==> config.mk <==
export PLATFORM = ihp-sg13g2
export DESIGN_NAME = vga_timing_gen_flat
export DESIGN_NICKNAME = d
export VERILOG_FILES = /design/src/rtl/vga_timing_pkg.sv /design/src/rtl/vga_timing_gen_if.sv /design/src/rtl/vga_delay_line.sv /design/src/rtl/vga_timing_gen.sv /design/src/flat_wrapper.sv
export SDC_FILE = /design/constraint.sdc
export NUM_CORES = 1
export LEC_CHECK = 0
export ABC_CLOCK_PERIOD_IN_PS = 3300
export BUFFER_PORTS_ARGS = -buffer_cell sg13g2_buf_2
export CORE_AREA = 22 22 119 122
export CTS_CLUSTER_DIAMETER = 60
export DETAILED_ROUTE_END_ITERATION = 7
export DIE_AREA = 0 0 141 144
export GPL_TIMING_DRIVEN = 0
export PLACE_DENSITY = 0.62
export RECOVER_POWER = 50
export SYNTH_ARGS = -nofsm -noshare
export SYNTH_HDL_FRONTEND = slang
export SYNTH_SLANG_ARGS = --single-unit
==> constraint.sdc <==
create_clock -name clk -period 3.3 [get_ports clk]
set_input_delay 0.165 -clock clk [delete_from_list [all_inputs] [get_ports clk]]
set_output_delay 0.165 -clock clk [all_outputs]
set_load 0.01 [all_outputs]
==> src/rtl/vga_timing_pkg.sv <==
// Shared 640x480@60 raster constants, color words and the sync/active bundle
// used by the timing generator and the frame generators that consume its counters.
package vga_timing_pkg;

    localparam int H_SYNC_DEF   = 96;
    localparam int H_BP_DEF     = 48;
    localparam int H_ACTIVE_DEF = 640;
    localparam int H_FP_DEF     = 16;
    localparam int V_SYNC_DEF   = 2;
    localparam int V_BP_DEF     = 33;
    localparam int V_ACTIVE_DEF = 480;
    localparam int V_FP_DEF     = 10;

    localparam int H_TOTAL = H_SYNC_DEF + H_BP_DEF + H_ACTIVE_DEF + H_FP_DEF;
    localparam int V_TOTAL = V_SYNC_DEF + V_BP_DEF + V_ACTIVE_DEF + V_FP_DEF;

    localparam int CNT_W   = 10;
    localparam int COLOR_W = 12;

    localparam logic [COLOR_W-1:0] COLOR_BLACK  = 12'h000;
    localparam logic [COLOR_W-1:0] COLOR_WHITE  = 12'hFFF;
    localparam logic [COLOR_W-1:0] COLOR_RED    = 12'hF00;
    localparam logic [COLOR_W-1:0] COLOR_GREEN  = 12'h0F0;
    localparam logic [COLOR_W-1:0] COLOR_BLUE   = 12'h00F;
    localparam logic [COLOR_W-1:0] COLOR_YELLOW = 12'hFF0;

    typedef struct packed {
        logic hs;
        logic vs;
        logic act;
    } sync_bits_t;

    // Sync pins idle high, video blanked.
    localparam sync_bits_t SYNC_IDLE = '{hs: 1'b1, vs: 1'b1, act: 1'b0};

    function automatic logic in_span(input logic [10:0] val,
                                     input logic [10:0] lo,
                                     input logic [10:0] hi);
        return (val >= lo) && (val < hi);
    endfunction

endpackage

==> src/rtl/vga_timing_gen_if.sv <==
// Counter/color bus between the timing generator (master) and a frame generator (slave).
interface vga_timing_gen_if;
    import vga_timing_pkg::*;

    logic [CNT_W-1:0]   o_hcounter;
    logic [CNT_W-1:0]   o_vcounter;
    logic               o_frame_start;
    logic [COLOR_W-1:0] i_color_data;

    modport master (
        output o_hcounter,
        output o_vcounter,
        output o_frame_start,
        input  i_color_data
    );

    modport slave (
        input  o_hcounter,
        input  o_vcounter,
        input  o_frame_start,
        output i_color_data
    );
endinterface

==> src/rtl/vga_delay_line.sv <==
// Resettable shift register of DEPTH stages; DEPTH=0 degenerates to a wire.
module vga_delay_line #(
    parameter int               WIDTH     = 1,
    parameter int               DEPTH     = 1,
    parameter logic [WIDTH-1:0] RESET_VAL = '0
) (
    input  logic             clk,
    input  logic             rst_n,
    input  logic [WIDTH-1:0] d,
    output logic [WIDTH-1:0] q
);

    generate
        if (DEPTH == 0) begin : g_wire
            assign q = d;
        end else begin : g_pipe
            for (genvar gi = 0; gi < DEPTH; gi++) begin : g_stage
                logic [WIDTH-1:0] prev;
                logic [WIDTH-1:0] q_reg;

                if (gi == 0) begin : g_first
                    assign prev = d;
                end else begin : g_next
                    assign prev = g_stage[gi-1].q_reg;
                end

                always_ff @(posedge clk or negedge rst_n) begin
                    if (!rst_n) begin
                        q_reg <= RESET_VAL;
                    end else begin
                        q_reg <= prev;
                    end
                end
            end
            assign q = g_stage[DEPTH-1].q_reg;
        end
    endgenerate

endmodule

==> src/rtl/vga_timing_gen.sv <==
// Raster counters, sync/active decode and pin register for VGA output; sync and
// active are delayed to line up with the color word returned by the frame generator.
module vga_timing_gen
    import vga_timing_pkg::*;
#(
    parameter int H_SYNC   = H_SYNC_DEF,
    parameter int H_BP     = H_BP_DEF,
    parameter int H_ACTIVE = H_ACTIVE_DEF,
    parameter int H_FP     = H_FP_DEF,
    parameter int V_SYNC   = V_SYNC_DEF,
    parameter int V_BP     = V_BP_DEF,
    parameter int V_ACTIVE = V_ACTIVE_DEF,
    parameter int V_FP     = V_FP_DEF,
    parameter int PIPE_DLY = 1
) (
    input  logic             clk,
    input  logic             rst_n,
    vga_timing_gen_if.master bus,
    output logic             o_hsync,
    output logic             o_vsync,
    output logic [3:0]       o_red,
    output logic [3:0]       o_green,
    output logic [3:0]       o_blue
);

    localparam logic [10:0] H_LAST   = 11'(H_SYNC + H_BP + H_ACTIVE + H_FP - 1);
    localparam logic [10:0] V_LAST   = 11'(V_SYNC + V_BP + V_ACTIVE + V_FP - 1);
    localparam logic [10:0] H_SYNC_W = 11'(H_SYNC);
    localparam logic [10:0] V_SYNC_W = 11'(V_SYNC);
    localparam logic [10:0] H_ACT_LO = 11'(H_SYNC + H_BP);
    localparam logic [10:0] H_ACT_HI = 11'(H_SYNC + H_BP + H_ACTIVE);
    localparam logic [10:0] V_ACT_LO = 11'(V_SYNC + V_BP);
    localparam logic [10:0] V_ACT_HI = 11'(V_SYNC + V_BP + V_ACTIVE);

    logic [CNT_W-1:0] h_cnt_reg;
    logic [CNT_W-1:0] v_cnt_reg;
    logic [10:0]      h_ext;
    logic [10:0]      v_ext;
    sync_bits_t       stage0;
    sync_bits_t       stage_d;

    assign h_ext = {1'b0, h_cnt_reg};
    assign v_ext = {1'b0, v_cnt_reg};

    // Vertical count advances on the same edge the horizontal count wraps.
    always_ff @(posedge clk or negedge rst_n) begin
        if (!rst_n) begin
            h_cnt_reg <= '0;
            v_cnt_reg <= '0;
        end else if (h_ext == H_LAST) begin
            h_cnt_reg <= '0;
            if (v_ext == V_LAST) begin
                v_cnt_reg <= '0;
            end else begin
                v_cnt_reg <= v_cnt_reg + 10'd1;
            end
        end else begin
            h_cnt_reg <= h_cnt_reg + 10'd1;
        end
    end

    assign bus.o_hcounter    = h_cnt_reg;
    assign bus.o_vcounter    = v_cnt_reg;
    // Gated so the pulse stays low while held in reset with counters at zero.
    assign bus.o_frame_start = rst_n && (h_cnt_reg == '0) && (v_cnt_reg == '0);

    always_comb begin
        stage0     = SYNC_IDLE;
        stage0.hs  = (h_ext >= H_SYNC_W);
        stage0.vs  = (v_ext >= V_SYNC_W);
        stage0.act = in_span(h_ext, H_ACT_LO, H_ACT_HI) && in_span(v_ext, V_ACT_LO, V_ACT_HI);
    end

    vga_delay_line #(
        .WIDTH     (3),
        .DEPTH     (PIPE_DLY),
        .RESET_VAL (SYNC_IDLE)
    ) u_sync_dly (
        .clk   (clk),
        .rst_n (rst_n),
        .d     (stage0),
        .q     (stage_d)
    );

    always_ff @(posedge clk or negedge rst_n) begin
        if (!rst_n) begin
            o_hsync <= 1'b1;
            o_vsync <= 1'b1;
            {o_red, o_green, o_blue} <= COLOR_BLACK;
        end else begin
            o_hsync <= stage_d.hs;
            o_vsync <= stage_d.vs;
            {o_red, o_green, o_blue} <= stage_d.act ? bus.i_color_data : COLOR_BLACK;
        end
    end

endmodule

==> src/flat_wrapper.sv <==
// flat-port wrapper written by rule: the top's interface ports become plain ports
module vga_timing_gen_flat import vga_timing_pkg::*;
#(
    parameter int H_SYNC   = H_SYNC_DEF,
    parameter int H_BP     = H_BP_DEF,
    parameter int H_ACTIVE = H_ACTIVE_DEF,
    parameter int H_FP     = H_FP_DEF,
    parameter int V_SYNC   = V_SYNC_DEF,
    parameter int V_BP     = V_BP_DEF,
    parameter int V_ACTIVE = V_ACTIVE_DEF,
    parameter int V_FP     = V_FP_DEF,
    parameter int PIPE_DLY = 1
)
  (clk, rst_n, o_hsync, o_vsync, o_red, o_green, o_blue, bus_o_hcounter, bus_o_vcounter, bus_o_frame_start, bus_i_color_data);
  vga_timing_gen_if bus_i ();
  input  logic clk;
  input  logic rst_n;
  output logic o_hsync;
  output logic o_vsync;
  output logic [3:0] o_red;
  output logic [3:0] o_green;
  output logic [3:0] o_blue;
  output wire logic [$bits(bus_i.o_hcounter)-1:0] bus_o_hcounter;
  output wire logic [$bits(bus_i.o_vcounter)-1:0] bus_o_vcounter;
  output wire logic [$bits(bus_i.o_frame_start)-1:0] bus_o_frame_start;
  input wire logic [$bits(bus_i.i_color_data)-1:0] bus_i_color_data;
  assign bus_o_hcounter = bus_i.o_hcounter;
  assign bus_o_vcounter = bus_i.o_vcounter;
  assign bus_o_frame_start = bus_i.o_frame_start;
  assign bus_i.i_color_data = bus_i_color_data;
  vga_timing_gen #(.H_SYNC(H_SYNC), .H_BP(H_BP), .H_ACTIVE(H_ACTIVE), .H_FP(H_FP), .V_SYNC(V_SYNC), .V_BP(V_BP), .V_ACTIVE(V_ACTIVE), .V_FP(V_FP), .PIPE_DLY(PIPE_DLY)) u_core (.clk(clk), .rst_n(rst_n), .bus(bus_i), .o_hsync(o_hsync), .o_vsync(o_vsync), .o_red(o_red), .o_green(o_green), .o_blue(o_blue));
endmodule
==> results of run 1 <==
-- area by class of cell --
cell class	count	area [um^2]
timing repair buffer	57	460.9
inverter	12	65.32
buffer	4	61.69
clock inverter	3	16.33
clock buffer	9	130.6
fill	635	5939
sequential	37	1813
multi-input combinational	95	996.1
-- cells by family after synthesis --
family / Yosys count
compound gates: 12
buf+inv: 16
flops: 37
mux: 1
xor+xnor: 12
simple gates: 70
-- power by group through the flow --
stage | clock network [mW] | registers [mW] | logic [mW]
floorplan | 0 | 0.601 | 0.000292
global placement | 0 | 0.600 | 0.0107
detailed placement | 0 | 0.600 | 0.0129
CTS | 0.212 | 0.593 | 0.0129
global route | 0.229 | 0.592 | 0.0137
finish | 0.203 | 0.593 | 0.0124
-- synth_stat cells --
| cell type | count | area, um^2 |
|---|---|---|
| nor4_2 | 1 | 21.77 |
| nand2_1 | 12 | 87.09 |
| nand2b_1 | 1 | 9.072 |
| and2_1 | 15 | 136.1 |
| dfrbpq_1 | 37 | 1813 |
| a21oi_1 | 5 | 45.36 |
| nand4_1 | 7 | 76.20 |
| xor2_1 | 2 | 29.03 |
| nand3b_1 | 3 | 38.10 |
| xnor2_1 | 10 | 145.2 |
| or3_1 | 1 | 12.70 |
| buf_1 | 2 | 14.52 |
| or4_1 | 2 | 29.03 |
| and4_1 | 2 | 29.03 |
| nand3_1 | 4 | 36.29 |
| nor3_1 | 5 | 45.36 |
| nor2b_1 | 2 | 18.14 |
| mux2_1 | 1 | 18.14 |
| nor2_1 | 4 | 29.03 |
| a221oi_1 | 2 | 29.03 |
| inv_1 | 12 | 65.32 |
| or2_1 | 2 | 18.14 |
| buf_8 | 2 | 47.17 |
| nor4_1 | 9 | 97.98 |
| o21ai_1 | 5 | 45.36 |
-- worst max-delay path: cells and delay by family --
| family | cells | cell delay, ns |
|---|---|---|
| AND/OR/NAND/NOR | 2 | 0.32 |
| buffers and inverters | 5 | 0.77 |
-- worst max path at each step --
stage                        startpoint                       end  slack (ns)  cells after the start
2_1_floorplan  u_core.bus.o_hcounter[0]  u_core.bus.o_vcounter[5]        2.17                      4
3_3_place_gp   u_core.bus.o_hcounter[0]  u_core.bus.o_vcounter[5]        1.97                      4
3_5_place_dp                      rst_n         bus_o_frame_start        1.86                      7
4_1_cts                           rst_n         bus_o_frame_start        1.86                      7
5_1_grt        u_core.bus.o_hcounter[7]  u_core.bus.o_vcounter[5]        1.74                      6
6_report                          rst_n         bus_o_frame_start        1.88                      7
-- metal layers --
metal / part of all wire / wire, um / up-vias / track usage
Metal4: 0.0056 / 31 / 0 / 0
Metal2: 0.53 / 2956 / 551 / 0.09899
Metal3: 0.46 / 2588 / 6 / 0.06335
Metal1: - / - / 679 / -
Metal5: 0 / 0 / - / 0
==> results_dict.tcl, run 1 <==
set metrics [dict create \
    synth_comb_area_leader "simple AND/OR/NAND/NOR gates" \
    finalPower_mw 0.8090 \
    p_sw_mw 0.1079 \
    ir_drop_uv 2211 \
    drive_gt1_frac 0.1751 \
    finalSetupViolations 0 \
    diodes 0 \
    worstHoldEndpoint "u_core.o_red[2]" \
    path_common_cell "buf_1" \
    antenna_found_initial 0 \
    fin_util 0.3737 \
    design_area_um2 3544 \
    hold_path_class "primary input to flip-flop" \
    netlist_area_um2 2936 \
    worstSetupStartpointType "primary input" \
    worst_slack_ns 1.882 \
    crit_required_ns 3.13 \
    layout.cells.most_common "dfrbpq_1" \
    ctsLongestPathBuffers 2 \
    timing.rr.start "u_core.bus.o_hcounter[7]" \
    h-tree-depth 3 \
    combPwrFrac 0.015 \
    cts_tree "done" \
    synth_fp_nets 162 \
    grt_pass1_wl_um 8510 \
    clkPwrFrac 0.251 \
    placed_cells_incl_taps 205 \
    pre_cts_slack_ns 1.859 \
    via_per_inst 5.696 \
    grt_max_degree 9 \
    rsz0062_at_grt "false" \
    skew_ns 0.003721 \
    coreArea_um2 9482 \
    dieArea_um2 20300 \
    whs_path_depth 2 \
    seq_area_frac_synth 0.6174 \
    gp_congestion 0.5125 \
    r2r_slack_ns 1.89 \
    power_density_nw_per_um2 228.3 \
    internal_power_mw 0.7008 \
    layout_common_cells "37 x dfrbpq_1, 33 x buf_1, 26 x buf_2" \
    end_kind "output pin" \
    synth_seq_cells 37 \
    holdBufCountCts 0 \
    io_buffer_count 48 \
    initial_core_util 0.3096 \
    num_vias 1236 \
    netSwitchingFraction 0.1333 \
    stdcell_count 217 \
    min-delay-start "bus_i_color_data[10]" \
    nWellTaps 0 \
    synthMuxAreaShare 0.006180 \
    tns_ns 0 \
    reg2reg_depth 6 \
    wl_per_cell_um 25.69 \
    leakage_nw 380.2 \
    tightest_slew_ns 0.3929 \
    outcome "completed" \
    clock_latency_ns 0.22 \
    clkSinkCount 37 \
    yosys.area_share.simple 0.2330 \
    drtPass1Iterations 4 \
    grt_overflow 0 \
    die_w_um 141 \
    first_global_vias 1280 \
    clk_pin_slew_ns 0.04 \
    critical_path.cell_chain "buf_1 -> buf_1 -> buf_1 -> buf_1 -> nor2b_1 -> and4_1 -> buf_2" \
    postCtsSetupBuffers 0 \
    critPathMaxFanout 8 \
    nets 230 \
    hold_viol_final 0 \
    cp.arrival_ns 1.25 \
    dpl.hpwl_um 4345 \
    min_period_ns 1.418 \
    fanout_violations 0 \
    post_dp_cell_area_um2 3436 \
    worst_r2r_endpoint "u_core.bus.o_vcounter[5]" \
    synth_area_per_cell_um2 19.84 \
    cts_buffers 9 \
    crit_slowest_cell "buf_1" \
    fmaxAchievable_ghz 0.7050 \
    grt_use_total 0.03965 \
    drc 0 \
    drt_iter0_markers 71 \
    fin_crit_sh 0.4298 \
    ctsResizeCount 0 \
    hold-worst-slack_ns 0.08716 \
    max-slew-margin-rel 0.8433 \
    drtAntennaViolNets 0 \
    cts_root_buffer "buf_4" \
    crit_type "primary input to output pin" \
    slew_viol_final 0 \
    die_h_um 144 \
    cap_violations 0 \
    drt-total-wl_um 5575 \
    synth_compound_area_frac 0.04079 \
    ios 49 \
    max_stage_delay_ns 0.26 \
    synthCells 148 \
    seq_power_share 0.733 \
    area_growth_pct 20.70 \
    synth-xor-area-share 0.05933 \
    ys.warnings.count 1 \
    num_rows 26 \
    ys_types 25 \
]
No activity file was read; power rests on OpenSTA's default activity.
==> run 2: changes to the inputs <==
Settings changed: ABC_AREA from default to 1, ABC_CLOCK_PERIOD_IN_PS 3300 to 1400.
Clock period 3.3 ns to 1.4 ns, I/O delays scaled along.
==> results_dict.tcl, run 2 <==
set metrics [dict create \
    outcome "completed" \
    h-tree-depth 3 \
    num_rows 26 \
    whs_path_depth 0 \
    cts_root_buffer "buf_4" \
    ir_drop_uv 3646 \
    synthMuxAreaShare 0 \
    area_growth_pct 28.02 \
    drt-total-wl_um 6041 \
    fmaxAchievable_ghz 0.8029 \
    hold_path_class "flip-flop to flip-flop" \
    clkPwrFrac 0.249 \
    drtPass1Iterations 4 \
    cap_violations 0 \
    synthCells 174 \
    coreArea_um2 9482 \
    dieArea_um2 20300 \
    ys_types 19 \
    nets 267 \
    via_per_inst 5.193 \
    synth_area_leaders "dfrbpq_1 62%, nand2_1 6.9%, inv_1 6.3%, xnor2_1 4.4%, nor2_1 3.7%" \
    ios 49 \
    slew_viol_final 0 \
    gp_congestion 0.5201 \
    ctsLongestPathBuffers 2 \
    initial_core_util 0.3100 \
    clkSinkCount 37 \
    cp.arrival_ns 1.18 \
    min_period_ns 1.245 \
    yosys.area_share.simple 0.2395 \
    max-slew-margin-rel 0.8994 \
    drc 0 \
    cts_buffers 9 \
    io_buffer_count 48 \
    seq_power_share 0.724 \
    critPathMaxFanout 8 \
    clock_latency_ns 0.22 \
    rsz0062_at_grt "false" \
    tightest_slew_ns 0.2522 \
    seq_area_um2 1813 \
    fanout_violations 0 \
    synth_flop_cell "dfrbpq_1" \
    post_dp_cell_area_um2 3433 \
    p_sw_mw 0.2606 \
    first_global_vias 1388 \
    cts_tree "done" \
    grt_use_total 0.04133 \
    layout_common_cells "41 x buf_2, 37 x inv_1, 37 x dfrbpq_1" \
    combPwrFrac 0.027 \
    diodes 0 \
    fillers 617 \
    clk_pin_slew_ns 0.04 \
    netSwitchingFraction 0.1350 \
    grt_pass1_wl_um 9043 \
    antenna_found_initial 0 \
    die_h_um 144 \
    fin_util 0.3969 \
    synth_comb_area_leader "simple AND/OR/NAND/NOR gates" \
    synth_top_area_frac 0.6167 \
    finalSetupViolations 0 \
    postCtsSetupBuffers 0 \
    end_kind "output pin" \
    synth_seq_cells 37 \
    seq_area_frac_synth 0.6167 \
    multi_input_area_um2 934.4 \
    internal_power_mw 1.670 \
    power_density_nw_per_um2 513.2 \
    netlist_area_um2 2939 \
    dpl.hpwl_um 4589 \
    die_w_um 141 \
    drive_gt1_frac 0.2283 \
    wl_per_cell_um 23.78 \
    synth.top_cells.by_count "37 x dfrbpq_1, 34 x inv_1, 28 x nand2_1" \
    ys.warnings.count 1 \
    crit_required_ns 1.33 \
    num_vias 1319 \
    drtAntennaViolNets 0 \
    synth_fp_nets 188 \
    crit_type "primary input to output pin" \
    leakage_nw 373.4 \
    drt_iter0_markers 67 \
    grt_overflow 0 \
    nWellTaps 0 \
    worstSetupStartpointType "primary input" \
    synth-xor-area-share 0.04444 \
    reg2reg_depth 8 \
    synth_largest_area_cell "dfrbpq_1" \
    layout.cells.most_common "buf_2" \
    skew_ns 0.003748 \
    synthMostInstantiatedCell "dfrbpq_1" \
    design_area_um2 3763 \
    grt_max_degree 9 \
    tns_ns 0 \
    synth_area_per_cell_um2 16.89 \
    hold_viol_final 0 \
    fin_crit_sh 0.8896 \
    synth_compound_area_frac 0.03395 \
]
run 2: through the flow:
step	std cells	hold slack, ns	setup slack (ns)	total power [mW]
global route	254	0.1981	0.01634	1.992
floorplan	174	0.1494	0.3936	1.417
finish	254	0.1903	0.1545	1.931
CTS	254	0.1946	0.06758	1.953
global placement	222	0.1840	0.1687	1.441
detailed placement	230	0.1842	0.08892	1.445
run 2: critical path, cell delays in order:
cell and delay [ns]:
buf_1 0.07, buf_1 0.23, buf_2 0.22, nand4_1 0.13
nor2_1 0.07, nand4_1 0.09, nor3_1 0.16, buf_2 0.13
run 2: layer usage:
layer   part of all wire  global-route usage  up-vias  wire [um]
Metal5                 0                   0        -          0
Metal4             0.012                   0        0         73
Metal3              0.49             0.07298       14       2941
Metal2              0.50             0.09428      572       3025
Metal1                 -                   -      733          -
run 2: path summary, 6_finish.rpt:
| kind | startpoint | end | slack, ns |
|---|---|---|---|
| min in group asynchronous | rst_n | u_core.o_hsync | 0.21 |
| worst max-delay path | rst_n | bus_o_frame_start | 0.15 |
| worst min register to register | u_core.u_sync_dly.q[2] | u_core.o_hsync | 0.19 |
| worst max register to register | u_core.bus.o_hcounter[8] | u_core.bus.o_vcounter[4] | 0.17 |
| worst min-delay path | u_core.u_sync_dly.q[2] | u_core.o_hsync | 0.19 |
| max in group asynchronous | rst_n | u_core.bus.o_hcounter[7] | 0.89 |
run 2: power groups by stage:
stage               clock [mW]  sequential [mW]  combinational (mW)
floorplan                    0             1.42            0.000882
global placement             0             1.41              0.0258
detailed placement           0             1.41              0.0303
CTS                      0.504             1.40              0.0516
global route             0.541             1.40              0.0550
finish                   0.481             1.40              0.0514
run 2: layout make-up:
| type | count | area share |
|---|---|---|
| clock buffers | 9 | 0.03472 |
| multi-input cells | 102 | 0.2483 |
| inverters | 34 | 0.04918 |
| flip-flops and latches | 37 | 0.4817 |
| plain buffers | 1 | 0.001929 |
| clock inverters | 3 | 0.004339 |
| repair buffers | 68 | 0.1798 |
run 2: repair_timing:
item / 4_1_cts / 5_1_grt
endpoints found under the setup margin: 0 / 1
gates resized for setup: 0 / 1
hold endpoints to repair: 12 / 0
hold buffers: 12 / 0
run 2: kinds of logic after synthesis:
logic type | Yosys count
and+or+nand+nor | 82
DFF | 37
buffers and inverters | 35
AOI/OAI and AO/OA | 11
xor gates and xnor gates | 9
==> run 3: changes to the inputs <==
Settings changed: REMOVE_ABC_BUFFERS from default to 1.
==> results_dict.tcl, run 3 (synthesized netlist as in run 2, its figures left out) <==
set metrics [dict create \
    outcome "completed" \
    num_vias 1307 \
    worst_r2r_endpoint "u_core.bus.o_vcounter[4]" \
    ios 49 \
    nWellTaps 0 \
    endpoint "u_core.bus.o_vcounter[4]" \
    wl_metal2_um 3039 \
    hold_path_class "flip-flop to flip-flop" \
    power_density_nw_per_um2 513.3 \
    reg2reg_depth 8 \
    stdcell_count 254 \
    die_w_um 141 \
    grt_overflow 0 \
    fanout_violations 0 \
    wl_per_cell_um 22.65 \
    clock_latency_ns 0.22 \
    min_period_ns 1.251 \
    cts_tree "done" \
    drc 0 \
    rsz0062_at_grt "false" \
    postCtsSetupBuffers 0 \
    slew_viol_final 0 \
    drive_gt1_frac 0.2244 \
    drtAntennaViolNets 0 \
    clkSinkCount 37 \
    crit_start "u_core.bus.o_hcounter[0]" \
    tns_ns 0 \
    initial_core_util 0.3100 \
    timing.rr.start "u_core.bus.o_hcounter[0]" \
    highest_layer "Metal4" \
    drt_iter0_markers 32 \
    max-slew-margin-rel 0.9046 \
    routed-wl-metal4_um 17 \
    cts_root_buffer "buf_4" \
    die_h_um 144 \
    worstSetupStartpointType "flip-flop" \
    cap_violations 0 \
    layout.cells.most_common "buf_2" \
    hold_viol_final 0 \
    area_growth_pct 27.96 \
    gp_congestion 0.5050 \
    antenna_found_initial 0 \
    r2r_slack_ns 0.15 \
    ctsLongestPathBuffers 2 \
    clk_pin_slew_ns 0.04 \
    coreArea_um2 9482 \
    fmaxAchievable_ghz 0.7996 \
    finalSetupViolations 0 \
    cts_buffers 9 \
    nets 267 \
    layout_common_cells "40 x buf_2, 37 x inv_1, 37 x dfrbpq_1" \
    leakage_nw 372.9 \
    drt-total-wl_um 5752 \
    num_rows 26 \
    cp.arrival_ns 1.35 \
    drtPass1Iterations 4 \
    grt_use_total 0.04093 \
    skew_ns 0.005692 \
    grt_max_degree 9 \
    first_global_vias 1423 \
    crit_required_ns 1.50 \
    grt_pass1_wl_um 8913 \
    h-tree-depth 3 \
    end_kind "flip-flop" \
    tightest_slew_ns 0.2393 \
    dpl.hpwl_um 4474 \
    fin_crit_sh 0.8933 \
    critPathMaxFanout 8 \
    crit_type "flip-flop to flip-flop" \
    dr_wl_metal3_um 2696 \
    dieArea_um2 20300 \
    io_buffer_count 48 \
    via_per_inst 5.146 \
    placed_cells_incl_taps 230 \
    ir_drop_uv 5800 \
    diodes 0 \
]
-- run 3: cell count changes in the layout (fill, tap and decap cells not counted) --
cell / previous run / this run
buf_1: 16 / 17
buf_2: 41 / 40
-- run 3: layout make-up --
cell class              count  area (um^2)
multi-input cells         102        934.4
inverters                  34        185.1
flip-flops and latches     37         1813
repair buffers             69        682.2
clock inverters             3        16.33
fillers                   616         5721
clock buffers               9        130.6
-- run 3: worst min-delay path by stage --
stage,from,end,slack [ns],cells past startpoint
finish,u_core.u_sync_dly.q[1],u_core.o_vsync,0.19,0
global route,u_core.u_sync_dly.q[1],u_core.o_vsync,0.20,0
CTS,rst_n,u_core.o_hsync,0.20,2
detailed placement,u_core.u_sync_dly.q[1],u_core.o_vsync,0.18,0
global placement,u_core.u_sync_dly.q[1],u_core.o_vsync,0.18,0
floorplan,bus_i_color_data[10],u_core.o_red[2],0.15,2
-- run 3: what timing repair did --
| item | in CTS | in global routing |
|---|---|---|
| endpoints found under the setup margin | 0 | 1 |
| resized for setup | 0 | 1 |
| hold buffers | 12 | 0 |
| hold endpoints to repair | 12 | 0 |
-- run 3: report_power, final --
part	internal (mW)	total [mW]	switching [mW]
sequential	1.40	1.40	0
combinational	0.0300	0.0510	0.0210
clock	0.242	0.481	0.239
total	1.67	1.93	0.260
-- run 3: layer usage --
| layer | global-route usage | up-vias |
|---|---|---|
| Metal1 | - | 737 |
| Metal5 | 0 | - |
| Metal2 | 0.09764 | 560 |
| Metal4 | 0 | 0 |
| Metal3 | 0.06895 | 10 |
-- run 3: per-stage QoR --
step / total power [mW] / util / instance area, um^2 / hold slack, ns / setup slack, ns
4_1_cts: 1.951 / 0.3982 / 3776 / 0.1950 / 0.08655
3_3_place_gp: 1.441 / 0.3551 / 3368 / 0.1848 / 0.1588
5_1_grt: 1.988 / 0.3967 / 3761 / 0.1959 / 0.02117
6_report: 1.931 / 0.3967 / 3761 / 0.1943 / 0.1493
2_1_floorplan: 1.417 / - / 2932 / 0.1494 / 0.3936
3_5_place_dp: 1.446 / 0.3620 / 3433 / 0.1845 / 0.1026
-- run 3: worst max-delay path, cell delays in order, from the launching register on --
cell	delay [ns]
dfrbpq_1	0.23
nand2_2	0.09
nor2_2	0.07
nand3_1	0.13
nor2_2	0.10
buf_1	0.18
nand3_1	0.14
nor2_2	0.10
xnor2_1	0.10
